## config.mk

```make
export PLATFORM = ihp-sg13g2
export DESIGN_NAME = time_set_controller_flat
export DESIGN_NICKNAME = d
export VERILOG_FILES = /design/src/rtl/time_set_controller_pkg.sv /design/src/rtl/time_set_controller_if.sv /design/src/rtl/time_set_controller_stepper.sv /design/src/rtl/time_set_controller.sv /design/src/flat_wrapper.sv
export SDC_FILE = /design/constraint.sdc
export NUM_CORES = 1
export LEC_CHECK = 0
export BUFFER_PORTS_ARGS = -buffer_cell sg13g2_buf_4
export CORE_ASPECT_RATIO = 0.8
export CORE_MARGIN = 24
export CORE_UTILIZATION = 59
export CTS_BUF_LIST = sg13g2_buf_4
export DETAILED_ROUTE_END_ITERATION = 6
export PLACE_DENSITY_LB_ADDON = 0.2
export SYNTH_ARGS = -nofsm -noshare
export SYNTH_HDL_FRONTEND = slang
export SYNTH_SLANG_ARGS = --single-unit
```

## constraint.sdc

```tcl
create_clock -name Clk -period 1.4 [get_ports Clk]
set_input_delay 0.28 -clock Clk [delete_from_list [all_inputs] [get_ports Clk]]
set_output_delay 0.28 -clock Clk [all_outputs]
set_load 0.05 [all_outputs]
```

## src/rtl/time_set_controller_pkg.sv

```systemverilog
`default_nettype none
// =============================================================================
// tsc_pkg : shared encodings, field ranges and limits for time_set_controller
// Rev 1.0
// =============================================================================
package tsc_pkg;

  // State codes double as the S output code
  typedef enum logic [1:0] {
    ST_RUN       = 2'b00,
    ST_SET_TIME  = 2'b10,
    ST_SET_ALARM = 2'b11
  } state_e;

  localparam logic [1:0] S_RUN       = 2'b00;
  localparam logic [1:0] S_SET_TIME  = 2'b10;
  localparam logic [1:0] S_SET_ALARM = 2'b11;

  // Field codes double as the CW output code
  typedef enum logic [1:0] {
    FLD_NONE = 2'b00,
    FLD_MIN  = 2'b01,
    FLD_HR   = 2'b10,
    FLD_DAY  = 2'b11
  } field_e;

  localparam int DAY_HI = 14;
  localparam int DAY_LO = 12;
  localparam int HR_HI  = 11;
  localparam int HR_LO  = 7;
  localparam int MT_HI  = 6;
  localparam int MT_LO  = 4;
  localparam int MU_HI  = 3;
  localparam int MU_LO  = 0;

  localparam logic [7:0] MIN_MAX_BCD = 8'h59;
  localparam logic [4:0] HR_MAX      = 5'd23;
  localparam logic [2:0] DAY_MAX     = 3'd6;

  function automatic field_e next_field(input field_e f);
    case (f)
      FLD_MIN: return FLD_HR;
      FLD_HR:  return FLD_DAY;
      default: return FLD_MIN;
    endcase
  endfunction

endpackage
`default_nettype wire

```

## src/rtl/time_set_controller_if.sv

```systemverilog
`default_nettype none
// =============================================================================
// time_set_controller_if : button/time inputs and display/load outputs
// Rev 1.0
// =============================================================================
interface time_set_controller_if;
  logic        BMode;
  logic        BNext;
  logic        BUp;
  logic        BDown;
  logic [14:0] CT;
  logic [15:0] ST;
  logic [1:0]  S;
  logic [1:0]  CW;
  logic [1:0]  CW1;
  logic        Load;
  logic [14:0] LoadTime;

  modport slave (
    input  BMode, BNext, BUp, BDown, CT,
    output ST, S, CW, CW1, Load, LoadTime
  );

  modport master (
    output BMode, BNext, BUp, BDown, CT,
    input  ST, S, CW, CW1, Load, LoadTime
  );
endinterface
`default_nettype wire

```

## src/rtl/time_set_controller_stepper.sv

```systemverilog
`default_nettype none
// =============================================================================
// time_field_stepper : steps one field of a packed time word with wrap, no carry
// Rev 1.0
// =============================================================================
module time_field_stepper
  import tsc_pkg::*;
(
  input  wire logic [14:0] word_i,
  input  field_e           field_i,
  input  wire logic        up_i,
  input  wire logic        down_i,
  output logic      [14:0] word_o
);

  logic [2:0] w_tens;
  logic [3:0] w_units;
  logic [4:0] w_hr;
  logic [2:0] w_day;

  assign w_tens  = word_i[MT_HI:MT_LO];
  assign w_units = word_i[MU_HI:MU_LO];
  assign w_hr    = word_i[HR_HI:HR_LO];
  assign w_day   = word_i[DAY_HI:DAY_LO];

  always_comb begin
    word_o = word_i;
    if (up_i ^ down_i) begin
      case (field_i)
        FLD_MIN: begin
          // Out-of-range minutes snap to the wrap value rather than stepping
          if (w_tens > 3'd5 || w_units > 4'd9) begin
            word_o[MT_HI:MU_LO] = up_i ? 7'h00 : 7'h59;
          end else if (up_i) begin
            if ({1'b0, w_tens, w_units} == MIN_MAX_BCD)
              word_o[MT_HI:MU_LO] = 7'h00;
            else if (w_units == 4'd9)
              word_o[MT_HI:MU_LO] = {w_tens + 3'd1, 4'd0};
            else
              word_o[MU_HI:MU_LO] = w_units + 4'd1;
          end else begin
            if (w_tens == 3'd0 && w_units == 4'd0)
              word_o[MT_HI:MU_LO] = 7'h59;
            else if (w_units == 4'd0)
              word_o[MT_HI:MU_LO] = {w_tens - 3'd1, 4'd9};
            else
              word_o[MU_HI:MU_LO] = w_units - 4'd1;
          end
        end
        FLD_HR: begin
          if (up_i)
            word_o[HR_HI:HR_LO] = (w_hr >= HR_MAX) ? 5'd0 : w_hr + 5'd1;
          else
            word_o[HR_HI:HR_LO] = (w_hr == 5'd0 || w_hr > HR_MAX) ? HR_MAX : w_hr - 5'd1;
        end
        FLD_DAY: begin
          if (up_i)
            word_o[DAY_HI:DAY_LO] = (w_day >= DAY_MAX) ? 3'd0 : w_day + 3'd1;
          else
            word_o[DAY_HI:DAY_LO] = (w_day == 3'd0 || w_day > DAY_MAX) ? DAY_MAX : w_day - 3'd1;
        end
        default: ;
      endcase
    end
  end

endmodule
`default_nettype wire

```

## src/rtl/time_set_controller.sv

```systemverilog
`default_nettype none
// =============================================================================
// time_set_controller : front-panel mode FSM, edit buffer, alarm register, load
// Rev 1.0
// =============================================================================
module time_set_controller
  import tsc_pkg::*;
#(
  parameter int unsigned         TO_W           = 16,
  parameter logic [TO_W-1:0]     TIMEOUT_CYCLES = 16'd60000
) (
  input  wire logic              Clk,
  input  wire logic              Clr,
  time_set_controller_if.slave   bus
);

  state_e            state_q, state_d;
  field_e            fld_q, fld_d;
  logic [14:0]       buf_q, buf_d;
  logic [14:0]       alarm_q, alarm_d;
  logic              alm_en_q, alm_en_d;
  logic [TO_W-1:0]   idle_q, idle_d;
  logic              load_q, load_d;
  logic [14:0]       ltime_q, ltime_d;

  logic [14:0]       w_stepped;
  logic              w_any_btn;

  assign w_any_btn = bus.BMode | bus.BNext | bus.BUp | bus.BDown;

  time_field_stepper u_stepper (
    .word_i  (buf_q),
    .field_i (fld_q),
    .up_i    (bus.BUp),
    .down_i  (bus.BDown),
    .word_o  (w_stepped)
  );

  always_ff @(posedge Clk or negedge Clr) begin
    if (!Clr) begin
      state_q  <= ST_RUN;
      fld_q    <= FLD_MIN;
      buf_q    <= '0;
      alarm_q  <= '0;
      alm_en_q <= 1'b0;
      idle_q   <= '0;
      load_q   <= 1'b0;
      ltime_q  <= '0;
    end else begin
      state_q  <= state_d;
      fld_q    <= fld_d;
      buf_q    <= buf_d;
      alarm_q  <= alarm_d;
      alm_en_q <= alm_en_d;
      idle_q   <= idle_d;
      load_q   <= load_d;
      ltime_q  <= ltime_d;
    end
  end

  always_comb begin
    state_d  = state_q;
    fld_d    = fld_q;
    buf_d    = buf_q;
    alarm_d  = alarm_q;
    alm_en_d = alm_en_q;
    idle_d   = '0;
    load_d   = 1'b0;
    ltime_d  = ltime_q;

    case (state_q)
      ST_RUN: begin
        if (bus.BMode) begin
          buf_d   = bus.CT;
          fld_d   = FLD_MIN;
          state_d = ST_SET_TIME;
        end else if (bus.BUp) begin
          alm_en_d = ~alm_en_q;
        end
      end
      ST_SET_TIME, ST_SET_ALARM: begin
        if (bus.BMode) begin
          if (state_q == ST_SET_TIME) begin
            load_d  = 1'b1;
            ltime_d = buf_q;
            buf_d   = alarm_q;
            fld_d   = FLD_MIN;
            state_d = ST_SET_ALARM;
          end else begin
            alarm_d = buf_q;
            state_d = ST_RUN;
          end
        end else if (bus.BNext) begin
          fld_d = next_field(fld_q);
        end else begin
          buf_d = w_stepped;
        end

        // A button in the expiry cycle wins and restarts the idle count
        if (!w_any_btn) begin
          if (idle_q == TIMEOUT_CYCLES - 1'b1)
            state_d = ST_RUN;
          else
            idle_d = idle_q + 1'b1;
        end
      end
      default: state_d = ST_RUN;
    endcase
  end

  assign bus.S        = state_q;
  assign bus.CW       = (state_q == ST_RUN) ? FLD_NONE : fld_q;
  assign bus.CW1      = (state_q == ST_SET_ALARM) ? 2'b11 :
                        (state_q == ST_SET_TIME)  ? 2'b01 : 2'b00;
  assign bus.ST       = {alm_en_q, (state_q == ST_RUN) ? alarm_q : buf_q};
  assign bus.Load     = load_q;
  assign bus.LoadTime = ltime_q;

endmodule
`default_nettype wire

```

## src/flat_wrapper.sv

```systemverilog
// flat-port wrapper written by rule: the top's interface ports become plain ports
module time_set_controller_flat import tsc_pkg::*;
#(
  parameter int unsigned         TO_W           = 16,
  parameter logic [TO_W-1:0]     TIMEOUT_CYCLES = 16'd60000
)
  (Clk, Clr, bus_BMode, bus_BNext, bus_BUp, bus_BDown, bus_CT, bus_ST, bus_S, bus_CW, bus_CW1, bus_Load, bus_LoadTime);
  time_set_controller_if bus_i ();
  input  wire logic Clk;
  input  wire logic Clr;
  input wire logic [$bits(bus_i.BMode)-1:0] bus_BMode;
  input wire logic [$bits(bus_i.BNext)-1:0] bus_BNext;
  input wire logic [$bits(bus_i.BUp)-1:0] bus_BUp;
  input wire logic [$bits(bus_i.BDown)-1:0] bus_BDown;
  input wire logic [$bits(bus_i.CT)-1:0] bus_CT;
  output wire logic [$bits(bus_i.ST)-1:0] bus_ST;
  output wire logic [$bits(bus_i.S)-1:0] bus_S;
  output wire logic [$bits(bus_i.CW)-1:0] bus_CW;
  output wire logic [$bits(bus_i.CW1)-1:0] bus_CW1;
  output wire logic [$bits(bus_i.Load)-1:0] bus_Load;
  output wire logic [$bits(bus_i.LoadTime)-1:0] bus_LoadTime;
  assign bus_i.BMode = bus_BMode;
  assign bus_i.BNext = bus_BNext;
  assign bus_i.BUp = bus_BUp;
  assign bus_i.BDown = bus_BDown;
  assign bus_i.CT = bus_CT;
  assign bus_ST = bus_i.ST;
  assign bus_S = bus_i.S;
  assign bus_CW = bus_i.CW;
  assign bus_CW1 = bus_i.CW1;
  assign bus_Load = bus_i.Load;
  assign bus_LoadTime = bus_i.LoadTime;
  time_set_controller #(.TO_W(TO_W), .TIMEOUT_CYCLES(TIMEOUT_CYCLES)) u_core (.Clk(Clk), .Clr(Clr), .bus(bus_i));
endmodule
```

==> results of run 1 <==
==> cell families after synthesis <==
logic type	count (synthesis)
AOI/OAI and AO/OA	94
xor gates and xnor gates	23
buffers and inverters	60
DFF	67
muxes	44
and+or+nand+nor	165
==> worst max-delay path by stage <==
stage	startpoint	end	depth (start not counted)
after floorplan	u_core.bus.S[1]	bus_ST[11]	5
after global placement	u_core.bus.S[1]	bus_ST[13]	4
after detailed placement	u_core.idle_q[0]	u_core.idle_q[14]	6
after CTS	u_core.bus.S[1]	bus_ST[1]	6
after global routing	u_core.bus.S[0]	bus_ST[1]	6
final	u_core.bus.S[0]	bus_ST[10]	5
==> placed cells by master, fill, tap and decap left out, types with 2 or more instances in the layout <==
master / n
a21oi_1: 17
nor2_2: 5
nor4_1: 7
inv_2: 2
nor3_1: 4
nand4_1: 7
nor2_1: 31
nand2_1: 55
dfrbpq_2: 2
o21ai_1: 53
and3_1: 4
a22oi_1: 14
xor2_1: 12
buf_8: 4
nand3_1: 15
a21o_1: 4
buf_1: 45
buf_4: 78
and4_1: 3
mux2_1: 44
or3_1: 4
inv_1: 27
a221oi_1: 6
nor2b_1: 6
nand2b_1: 9
dfrbpq_1: 65
and2_1: 7
or2_1: 2
nand3b_1: 2
buf_2: 9
xnor2_1: 11
==> area by class of cell <==
class / instances / share of cell area (%)
inverters: 16 / 1.06
clock buffers: 17 / 2.87
flip-flops and latches: 67 / 38.2
repair buffers: 119 / 16.2
clock inverters: 13 / 0.824
multi-input cells: 326 / 40.8
==> repair_timing <==
action                     in CTS  in global routing
gates resized for setup         3                 14
pin swaps                       1                  1
setup endpoints to repair      17                 22
setup buffers                   2                  3
gates cloned                    0                  0
==> flip-flops by register name, indices dropped and copies added (netlist names) <==
signal / count
u_core.buf_q: 15
u_core.bus.S: 2
u_core.fld_q: 2
u_core.alm_en_q: 1
u_core.bus.Load: 1
u_core.idle_q: 16
u_core.alarm_q: 15
u_core.bus.LoadTime: 15
==> where the power goes <==
part / internal [mW] / switching, mW
logic: 1.58 / 2.15
clock network: 0.470 / 0.493
registers: 3.48 / 0.393
==> synthesized netlist by cell type, types with 5 or more instances <==
| cell | n |
|---|---|
| a21oi_1 | 17 |
| a221oi_1 | 6 |
| a22oi_1 | 14 |
| and2_1 | 7 |
| buf_1 | 31 |
| buf_2 | 6 |
| buf_4 | 5 |
| dfrbpq_1 | 67 |
| inv_1 | 16 |
| mux2_1 | 44 |
| nand2_1 | 55 |
| nand2b_1 | 9 |
| nand3_1 | 15 |
| nand4_1 | 7 |
| nor2_1 | 32 |
| nor2b_1 | 6 |
| nor4_1 | 7 |
| o21ai_1 | 53 |
| xnor2_1 | 11 |
| xor2_1 | 12 |
==> layer usage <==
layer	part of all wire (%)	global-route usage, %	vias up
Metal1	-	-	1811
Metal2	50	18.3	1604
Metal3	46	13.4	100
Metal4	3.5	0.0528	3
Metal5	0.32	0	-
==> worst max-delay path, stage by stage (launching register included) <==
cell and delay (ps):
dfrbpq_2 210, nor2_2 70, buf_2 110, buf_4 120, mux2_1 160, buf_4 110
==> results by group, run 1 <==
Timing
  – Endpoints failing hold: 0
  – Pins Over Slew Limit: 0
  – Setup Total Neg Slack: 0 ps
  – Tmin final: 1340 ps
  – Fmax: approximately 0.75 GHz
  – Max-fanout violation count: 1
  – Final Cycle Share: roughly 96%
  – Relative slew slack: a little under nine tenths
  – Post-layout worst setup margin: a little over 60 ps
  – Hold Slack: about 210 ps
  – Worst slew pin tran: between 300 and 400 ps
  – RSZ-0062 raised after global routing: yes
  – # setup viols final: 0
  – Clk_skew: 9.21 ps

Yosys
  – Primary FF master, synth: dfrbpq_1
  – Syn avg cell area: between 15 and 20 µm²
  – Post-synthesis sequential area ratio: a little under half
  – Yosys warns: 1
  – Post-synthesis simple-gate area fraction: approximately a fifth
  – Mapped Cells: approximately 450
  – Synth cell types: 33
  – Synth area leader: dfrbpq_1
  – Net Count, Synth: between 400 and 500
  – Post-synthesis xor/xnor area fraction: under 10%
  – Area fraction of the dominant cell type after synthesis: a little under half
  – Synth Cell Area: ~7300 µm²
  – Area contributors post-synth: dfrbpq_1 (45%), mux2_1 (11%), o21ai_1 (6.6%)
  – Largest family of logic cells by synthesized area: simple AND/OR/NAND/NOR gates
  – Flops & latches, synth: 67
  – Compound-Gate Fraction of Synth Area: ~13%
  – Multiplexer share of the synthesized area: 11.0%

Cells and area
  – Final non-filler cell total: 558
  – Final instance area: 8590 µm²
  – Synthesis-to-layout area growth: 18.1%
  – Fill count: between 500 and 600
  – Register area: about 3300 µm²
  – Final #Nets: 568
  – Post-layout util: 73.4%
  – Multi-input logic area: 3510 µm²
  – N_diodes: 0
  – Fraction of layout instances using a drive strength above 1: a little under a fifth

Drt
  – Post-DR vias/cell: roughly 6.3
  – ANT nets after route: 0
  – Post-DR wirelength/cell: around 26 µm
  – Iter 0 DRT Violations: ~270
  – DRC violations left: 0
  – Wl on Metal2: roughly 7300 µm
  – First drt pass iteration count: 4
  – Via Count: approximately 3500
  – WL Metal3: 6740 µm
  – Routed WL: approximately 15000 µm
  – Routed length on Metal4: between 500 and 600 µm

Placed design
  – Hpwl dp: roughly 11000 µm
  – Placed Cells: 523
  – Final RePlAce weighted congestion: just under 0.5
  – Port bufs: slightly below 60
  – Pre-CTS setup slack: roughly 72 ps
  – Post-DP Area: a little over 8000 µm²

CTS
  – H-tree depth: 4
  – CTS root buf: buf_4
  – Skew-Pair Late Insertion Delay: ~280 ps
  – TritonCTS clock tree: built
  – Clock Tree Buf Depth: 2
  – TritonCTS buffer count: 17
  – Clock sink total: between 60 and 70
  – Clk slew on worst S/H paths: ~40 ps
  – Cts hold-fix bufs: 0

Worst hold path
  – Type of the worst min-delay path: input pin to asynchronous set/reset pin

Global routing
  – Congestion Overflow GR: 0
  – First-pass GRT wire length: approximately 23000 µm
  – Antenna violations before repair: 0
  – Gr usage total: 7.81%
  – Number of global-route vias before repair: ~3600
  – Pin count of the biggest net entering global routing: 17

Floorplanning
  – Cell Rows: 25
  – Die Area: between 20000 and 30000 µm²
  – Tapcells: 0
  – Die height: 147 µm
  – Initial core utilization: between 60 and 70%
  – Boundary Pins: just under 60
  – CORE AREA: 11700 µm²
  – Die X: between 150 and 200 µm

Power and ir drop
  – Pleak: 253 nW
  – Peak VDD IR: approximately 22000 µV
  – Pwr Density: 997 nW/µm²
  – Final Total Pwr: 8.57 mW

Status
  – Violations in the final reports: max-fanout violations
  – Status: complete, but fails checks

Setup path
  – Crit Path Max Fanout: 5
  – FF-to-FF path depth: 7
  – Worst Setup Start Kind: register
  – Reg2Reg Setup Slack: approximately 100 ps
  – FF-to-FF End: u_core.buf_q[3]
  – Worst reg2reg startpoint: u_core.bus.S[1]
  – Crit end category: primary output
  – CP arrival: 1060 ps
  – Setup CP Type: register to primary output
  – WP data required: 1120 ps

Run
  – Max Cap Violations: 0
Power figures use the tool's default switching activity.
==> run 2, diff against run 1 <==
Settings changed: HOLD_SLACK_MARGIN set to 0.08, REMOVE_ABC_BUFFERS set to 1.
==> run 2 against run 1 <==
  * Design area rose by 0.95%
  * Worst setup slack got worse by 22 ps
  * Critical path type unchanged
  * Via count up 1.7%
  * Largest cell class unchanged
  * Non-clock buffer count is 8 higher
  * Power increased by 0.32%
  * First-iteration DRC count fell by 6.2%
  * Routed wire length is 2.6% higher
  * Hold slack gained 16 ps
  * Combinational power about the same
  * The run still ends with max-fanout violations unresolved
==> results by group, run 2 (same netlist as run 1, synthesis figures left out) <==
Status
  – Status: complete, but fails checks
  – Violations in the final reports: max-fanout violations

Cells and area
  – Largest register FFs: 16 (unchanged)
  – Most common cell after layout, fill and taps aside: buf_4
  – N_diodes: 0 (unchanged)
  – Top reg by flops: u_core.idle_q
  – Final #Nets: 576 (+1.4%)
  – Register area: 3290 µm² (unchanged)
  – Post-layout util: 74.1% (+0.70 points)
  – Synthesis-to-layout area growth: 19.2%
  – Final instance area: 8670 µm² (+0.95%)
  – Commonest non-fill, non-tap cells in the layout: buf_4 (77), dfrbpq_1 (65), buf_1 (54)
  – Multi-input logic area: 3520 µm² (+0.21%)
  – Fill count: 531 (+0.19%)
  – Fraction of layout instances using a drive strength above 1: 18.6% (+0.092 points)

Setup path
  – Slowest CP cell: dfrbpq_2
  – Setup CP Type: register to primary output
  – CP Buf/Inv Count: 2 (-1)
  – FF-to-FF End: u_core.buf_q[6]
  – Crit Path Max Fanout: 8 (+3)
  – Origin of the worst setup path: u_core.bus.S[0]
  – Worst Setup Start Kind: register
  – WP data required: 1120 ps (about the same)
  – Reg2Reg Setup Slack: 90 ps (about the same)
  – CP arrival: 1080 ps (+20 ps)
  – Delay-heaviest family, CP: buffers and inverters
  – FF-to-FF path depth: 7 (unchanged)
  – Crit path to: bus_ST[12]
  – Crit path largest cell delay: 210 ps (about the same)
  – Worst reg2reg startpoint: u_core.bus.S[1]
  – Crit end category: primary output
  – Cell Chain, Critical Path: nor2_2, buf_2, mux2_1, buf_4
  – Cell depth of the worst setup path: 4 (-1)

Floorplanning
  – Initial core utilization: 62.2% (unchanged)
  – Tapcells: 0 (unchanged)
  – Die height: 147 µm (unchanged)
  – CORE AREA: 11700 µm² (unchanged)
  – Die Area: 25400 µm² (unchanged)
  – Die X: 172 µm (unchanged)
  – Boundary Pins: 59 (unchanged)
  – Cell Rows: 25 (unchanged)

Timing
  – RSZ-0062 raised after global routing: yes
  – Max-fanout violation count: 1 (unchanged)
  – Worst slew pin tran: 351 ps (+7.49 ps)
  – Fmax: 0.735 GHz (-1.6%)
  – Relative slew slack: 86.0% (-0.30 points)
  – # setup viols final: 0 (unchanged)
  – Setup Total Neg Slack: 0 ps (unchanged)
  – Pins Over Slew Limit: 0 (unchanged)
  – Final Cycle Share: 97.1% (+1.6 points)
  – Post-layout worst setup margin: 40.0 ps (-22.2 ps)
  – Clk_skew: 12.5 ps (+3.26 ps)
  – Tmin final: 1360 ps (+22.2 ps)
  – Endpoints failing hold: 0 (unchanged)

Drt
  – ANT nets after route: 0 (unchanged)
  – First drt pass iteration count: 4 (unchanged)
  – Routed WL: 14900 µm (+2.6%)
  – Post-DR vias/cell: 6.32 (+0.24%)
  – Via Count: 3577 (+1.7%)
  – Post-DR wirelength/cell: 26.4 µm (+1.1%)
  – Iter 0 DRT Violations: 256 (-6.2%)
  – DRC violations left: 0 (unchanged)

Global routing
  – Number of global-route vias before repair: 3583 (unchanged)
  – Antenna violations before repair: 0 (unchanged)
  – GRT Max-Usage Layer: Metal2
  – Congestion Overflow GR: 0 (unchanged)
  – Grt Metal2 use: 19.6% (+1.4 points)
  – First-pass GRT wire length: 23100 µm (+2.2%)
  – Pin count of the biggest net entering global routing: 17 (unchanged)
  – Metal3 GRT Util: 12.9% (-0.52 points)
  – Gr usage total: 7.96% (+0.14 points)
  – GR Util Metal4: 0% (-0.053 points)

CTS
  – H-tree depth: 4 (unchanged)
  – TritonCTS buffer count: 17 (unchanged)
  – Clock Tree Buf Depth: 2 (unchanged)
  – CTS root buf: buf_4
  – Clk slew on worst S/H paths: 50 ps (about the same)
  – Skew-Pair Late Insertion Delay: 290 ps (about the same)
  – TritonCTS clock tree: built
  – Cts hold-fix bufs: 0 (unchanged)
  – Clock sink total: 67 (unchanged)

Placed design
  – Final RePlAce weighted congestion: 0.495 (+2.1%)
  – Pre-CTS setup slack: 58.8 ps (-13.3 ps)
  – Port bufs: 58 (unchanged)
  – Post-DP Area: 8200 µm² (+0.58%)
  – Hpwl dp: 11500 µm (+4.2%)

Run
  – Max Cap Violations: 0 (unchanged)

Power and ir drop
  – Pleak: 248 nW (-2.1%)
  – Final Total Pwr: 8.60 mW (+0.32%)
  – Pwr Density: 991 nW/µm² (-0.62%)
  – Peak VDD IR: 15100 µV (-32%)

Worst hold path
  – Type of the worst min-delay path: input pin to register
run 2: changes by cell type in the layout (fill, tap and decap cells not counted), sizes merged:
| cell | previous run | this run |
|---|---|---|
| buf | 136 | 144 |
run 2: report_power, final:
group / total [mW] / internal [mW] / switching [mW]
registers: 3.87 / 3.48 / 0.390
clock network: 0.961 / 0.469 / 0.492
logic: 3.76 / 1.59 / 2.17
total: 8.60 / 5.54 / 3.05
run 2: timing repair:
item,in CTS,in global routing
setup buffers,2,4
endpoints found under the hold margin,0,0
endpoints found under the setup margin,17,26
pin swaps,1,2
gates resized for setup,8,12
run 2: worst register-to-register path, stage delays in order, from the launching register on:
cell,delay (ps)
dfrbpq_2,190
buf_2,100
buf_1,100
nor2b_2,120
buf_1,170
nand3_1,210
o21ai_1,160
mux2_1,130
run 2: per-stage QoR:
step           cells  hold WS (ps)
6_report         566           228
5_1_grt          566           213
4_1_cts          562           211
3_5_place_dp     530           279
3_3_place_gp     530           274
2_1_floorplan    409           272
run 2: area by class of cell:
class / instances / area share [%]
clock buffer: 17 / 2.85
clock inverter: 13 / 0.816
inverter: 16 / 1.07
multi-input combinational: 326 / 40.5
sequential: 67 / 37.9
timing repair buffer: 127 / 16.8
run 2: how the worst min path moves through the flow:
stage / cells after the start / to / from
6_report: 3 / u_core.buf_q[10] / bus_CT[10]
5_1_grt: 3 / u_core.bus.S[0] / bus_BDown
4_1_cts: 3 / u_core.buf_q[10] / bus_CT[10]
3_5_place_dp: 2 / u_core.bus.LoadTime[7] / u_core.bus.LoadTime[7]
3_3_place_gp: 2 / u_core.bus.LoadTime[7] / u_core.bus.LoadTime[7]
2_1_floorplan: 2 / u_core.alarm_q[1] / u_core.alarm_q[1]
run 2: layer usage:
layer | vias up | routed length, µm
Metal5 | - | 0
Metal4 | 0 | 512
Metal3 | 101 | 6730
Metal2 | 1655 | 7670
Metal1 | 1821 | -
==> run 3, diff against run 2 <==
Settings changed: PLACE_DENSITY set to 0.91, PLACE_DENSITY_LB_ADDON 0.2 to unset.
==> run 3 against run 2 <==
  * The flow still finishes with violations (max-fanout violations)
  * Via count rose by 4.1%
  * Critical path depth did not move
  * Clock skew fell by 4.7 ps
  * Non-clock buffer count rose by 2
  * Critical endpoint is now bus_ST[10]
  * Cell count rose by 0.35%
  * Worst setup slack got worse by 5.0 ps
  * Sequential power barely moved
  * Combinational power rose by 3%
  * First-iteration DRC count rose by 29%
  * Sequential share of layout area fell by 0.087 points
  * Design area rose by 0.23%
==> results by group, run 3 (same netlist as run 1, synthesis figures left out) <==
Drt
  – Routed WL: 15500 µm (+4.0%)
  – Wl on Metal2: 7420 µm (-3.2%)
  – Post-DR vias/cell: 6.56 (+3.7%)
  – Iter 0 DRT Violations: 331 (+29%)
  – Via Count: 3724 (+4.1%)
  – Routed length on Metal4: 1130 µm (+120%)
  – WL Metal3: 6900 µm (+2.5%)
  – First drt pass iteration count: 7 (+3)
  – Post-DR wirelength/cell: 27.3 µm (+3.6%)
  – ANT nets after route: 0 (unchanged)
  – DRC violations left: 0 (unchanged)

Floorplanning
  – Initial core utilization: 62.2% (unchanged)
  – Die X: 172 µm (unchanged)
  – Boundary Pins: 59 (unchanged)
  – Die height: 147 µm (unchanged)
  – Die Area: 25400 µm² (unchanged)
  – Cell Rows: 25 (unchanged)
  – CORE AREA: 11700 µm² (unchanged)
  – Tapcells: 0 (unchanged)

Power and ir drop
  – Pleak: 253 nW (+2.1%)
  – Switching power: 3.10 mW (+1.5%)
  – Final Total Pwr: 8.67 mW (+0.91%)
  – Clock power share: 10.9% (-0.3 points)
  – Pwr Density: 998 nW/µm² (+0.68%)
  – Cell-internal power: 5.58 mW (+0.60%)
  – Sw Share: 35.7% (+0.20 points)
  – Peak VDD IR: 13800 µV (-8.4%)
  – Logic pwr share: 44.5% (+0.7 points)
  – Flop pwr share: 44.6% (-0.4 points)

Global routing
  – GR Util Metal4: 0.106% (+0.11 points)
  – Metal3 GRT Util: 13.4% (+0.53 points)
  – Antenna violations before repair: 0 (unchanged)
  – First-pass GRT wire length: 24000 µm (+3.6%)
  – Pin count of the biggest net entering global routing: 17 (unchanged)
  – Number of global-route vias before repair: 3624 (+1.1%)
  – Grt Metal2 use: 20.1% (+0.44 points)
  – GRT Max-Usage Layer: Metal2
  – Gr usage total: 8.23% (+0.27 points)
  – Congestion Overflow GR: 0 (unchanged)

Timing
  – Fmax: 0.733 GHz (-0.37%)
  – Final Cycle Share: 97.5% (+0.36 points)
  – Clk_skew: 7.77 ps (-4.70 ps)
  – RSZ-0062 raised after global routing: yes
  – Max-fanout violation count: 1 (unchanged)
  – Endpoints failing hold: 0 (unchanged)
  – Worst slew pin tran: 424 ps (+73.2 ps)
  – Tmin final: 1360 ps (+4.99 ps)
  – Setup Total Neg Slack: 0 ps (unchanged)
  – Pins Over Slew Limit: 0 (unchanged)
  – Relative slew slack: 83.1% (-2.9 points)
  – Hold Slack: 208 ps (-19.9 ps)
  – # setup viols final: 0 (unchanged)
  – Post-layout worst setup margin: 35.1 ps (-4.99 ps)

Setup path
  – Crit path largest cell delay: 200 ps (about the same)
  – CP arrival: 1080 ps (about the same)
  – WP data required: 1120 ps (about the same)
  – Crit Path Max Fanout: 4 (-4)
  – Worst Setup Start Kind: register
  – Setup CP Type: register to primary output
  – Delay-heaviest family, CP: buffers and inverters
  – Slowest CP cell: dfrbpq_2
  – Cell Chain, Critical Path: nor2_2, buf_1, mux2_1, buf_4
  – Crit end category: primary output
  – CP Buf/Inv Count: 2 (unchanged)

Status
  – Status: complete, but fails checks
  – Violations in the final reports: max-fanout violations

CTS
  – Skew-Pair Late Insertion Delay: 280 ps (about the same)
  – Clock Tree Buf Depth: 2 (unchanged)
  – TritonCTS buffer count: 17 (unchanged)
  – Clk slew on worst S/H paths: 40 ps (about the same)
  – H-tree depth: 4 (unchanged)
  – Clock sink total: 67 (unchanged)
  – CTS root buf: buf_4
  – TritonCTS clock tree: built

Cells and area
  – Largest register FFs: 16 (unchanged)
  – Commonest non-fill, non-tap cells in the layout: buf_4 (75), dfrbpq_1 (65), buf_1 (55)
  – Post-layout util: 74.3% (+0.17 points)
  – Top reg by flops: u_core.idle_q
  – Multi-input logic area: 3520 µm² (+0.10%)
  – Fraction of layout instances using a drive strength above 1: 18.5% (-0.065 points)
  – Fill count: 502 (-5.5%)
  – Register area: 3290 µm² (unchanged)
  – N_diodes: 0 (unchanged)
  – Synthesis-to-layout area growth: 19.5%
  – Most common cell after layout, fill and taps aside: buf_4
  – Final #Nets: 578 (+0.35%)

Placed design
  – Final RePlAce weighted congestion: 0.492 (-0.46%)
  – Hpwl dp: 11700 µm (+2.1%)
  – Pre-CTS setup slack: 21.1 ps (-37.7 ps)
  – Port bufs: 58 (unchanged)

Worst hold path
  – Type of the worst min-delay path: input pin to asynchronous set/reset pin

Run
  – Max Cap Violations: 0 (unchanged)
-- run 3: changes by cell type in the layout (fill, tap and decap cells not counted), sizes merged --
cell,before,now
buf,144,146
-- run 3: timing repair --
item,in CTS,in global routing
pin swaps,1,3
resized for setup,7,14
setup buffers,7,8
hold buffers,0,0
endpoints found under the setup margin,15,24
-- run 3: final timing paths --
check,startpoint,end,slack (ps),depth (start not counted)
worst max-delay path,u_core.bus.S[1],bus_ST[10],40,4
worst min-delay path,Clr,u_core.buf_q[3],210,1
worst max register to register,u_core.bus.S[0],u_core.buf_q[9],60,7
worst min register to register,u_core.bus.LoadTime[5],u_core.bus.LoadTime[5],290,2
max in group asynchronous,Clr,u_core.idle_q[4],830,3
min in group Clk,bus_CT[10],u_core.buf_q[10],240,3
-- run 3: power by group through the flow --
stage	clock network [mW]	registers (mW)	logic, mW
2_1_floorplan	0	4.28	1.93
3_3_place_gp	0	3.86	3.55
3_5_place_dp	0	3.90	3.67
4_1_cts	0.972	3.87	3.76
5_1_grt	1.05	3.94	4.12
6_report	0.946	3.87	3.86
-- run 3: cell type report --
class / instances / area share, %
multi-input combinational: 326 / 40.5
inverter: 16 / 1.02
timing repair buffer: 129 / 17.0
sequential: 67 / 37.8
clock buffer: 17 / 2.84
clock inverter: 13 / 0.814
-- run 3: routing by layer --
metal	vias up	part of all wire, %
Metal5	-	0.32
Metal4	7	7.3
Metal3	210	45
Metal2	1674	48
Metal1	1833	-
-- run 3: through the flow --
stage	instances	area, µm²
after floorplan	409	6870
after global placement	523	8160
after detailed placement	523	8160
after CTS	560	8560
after global routing	568	8690
final	568	8690
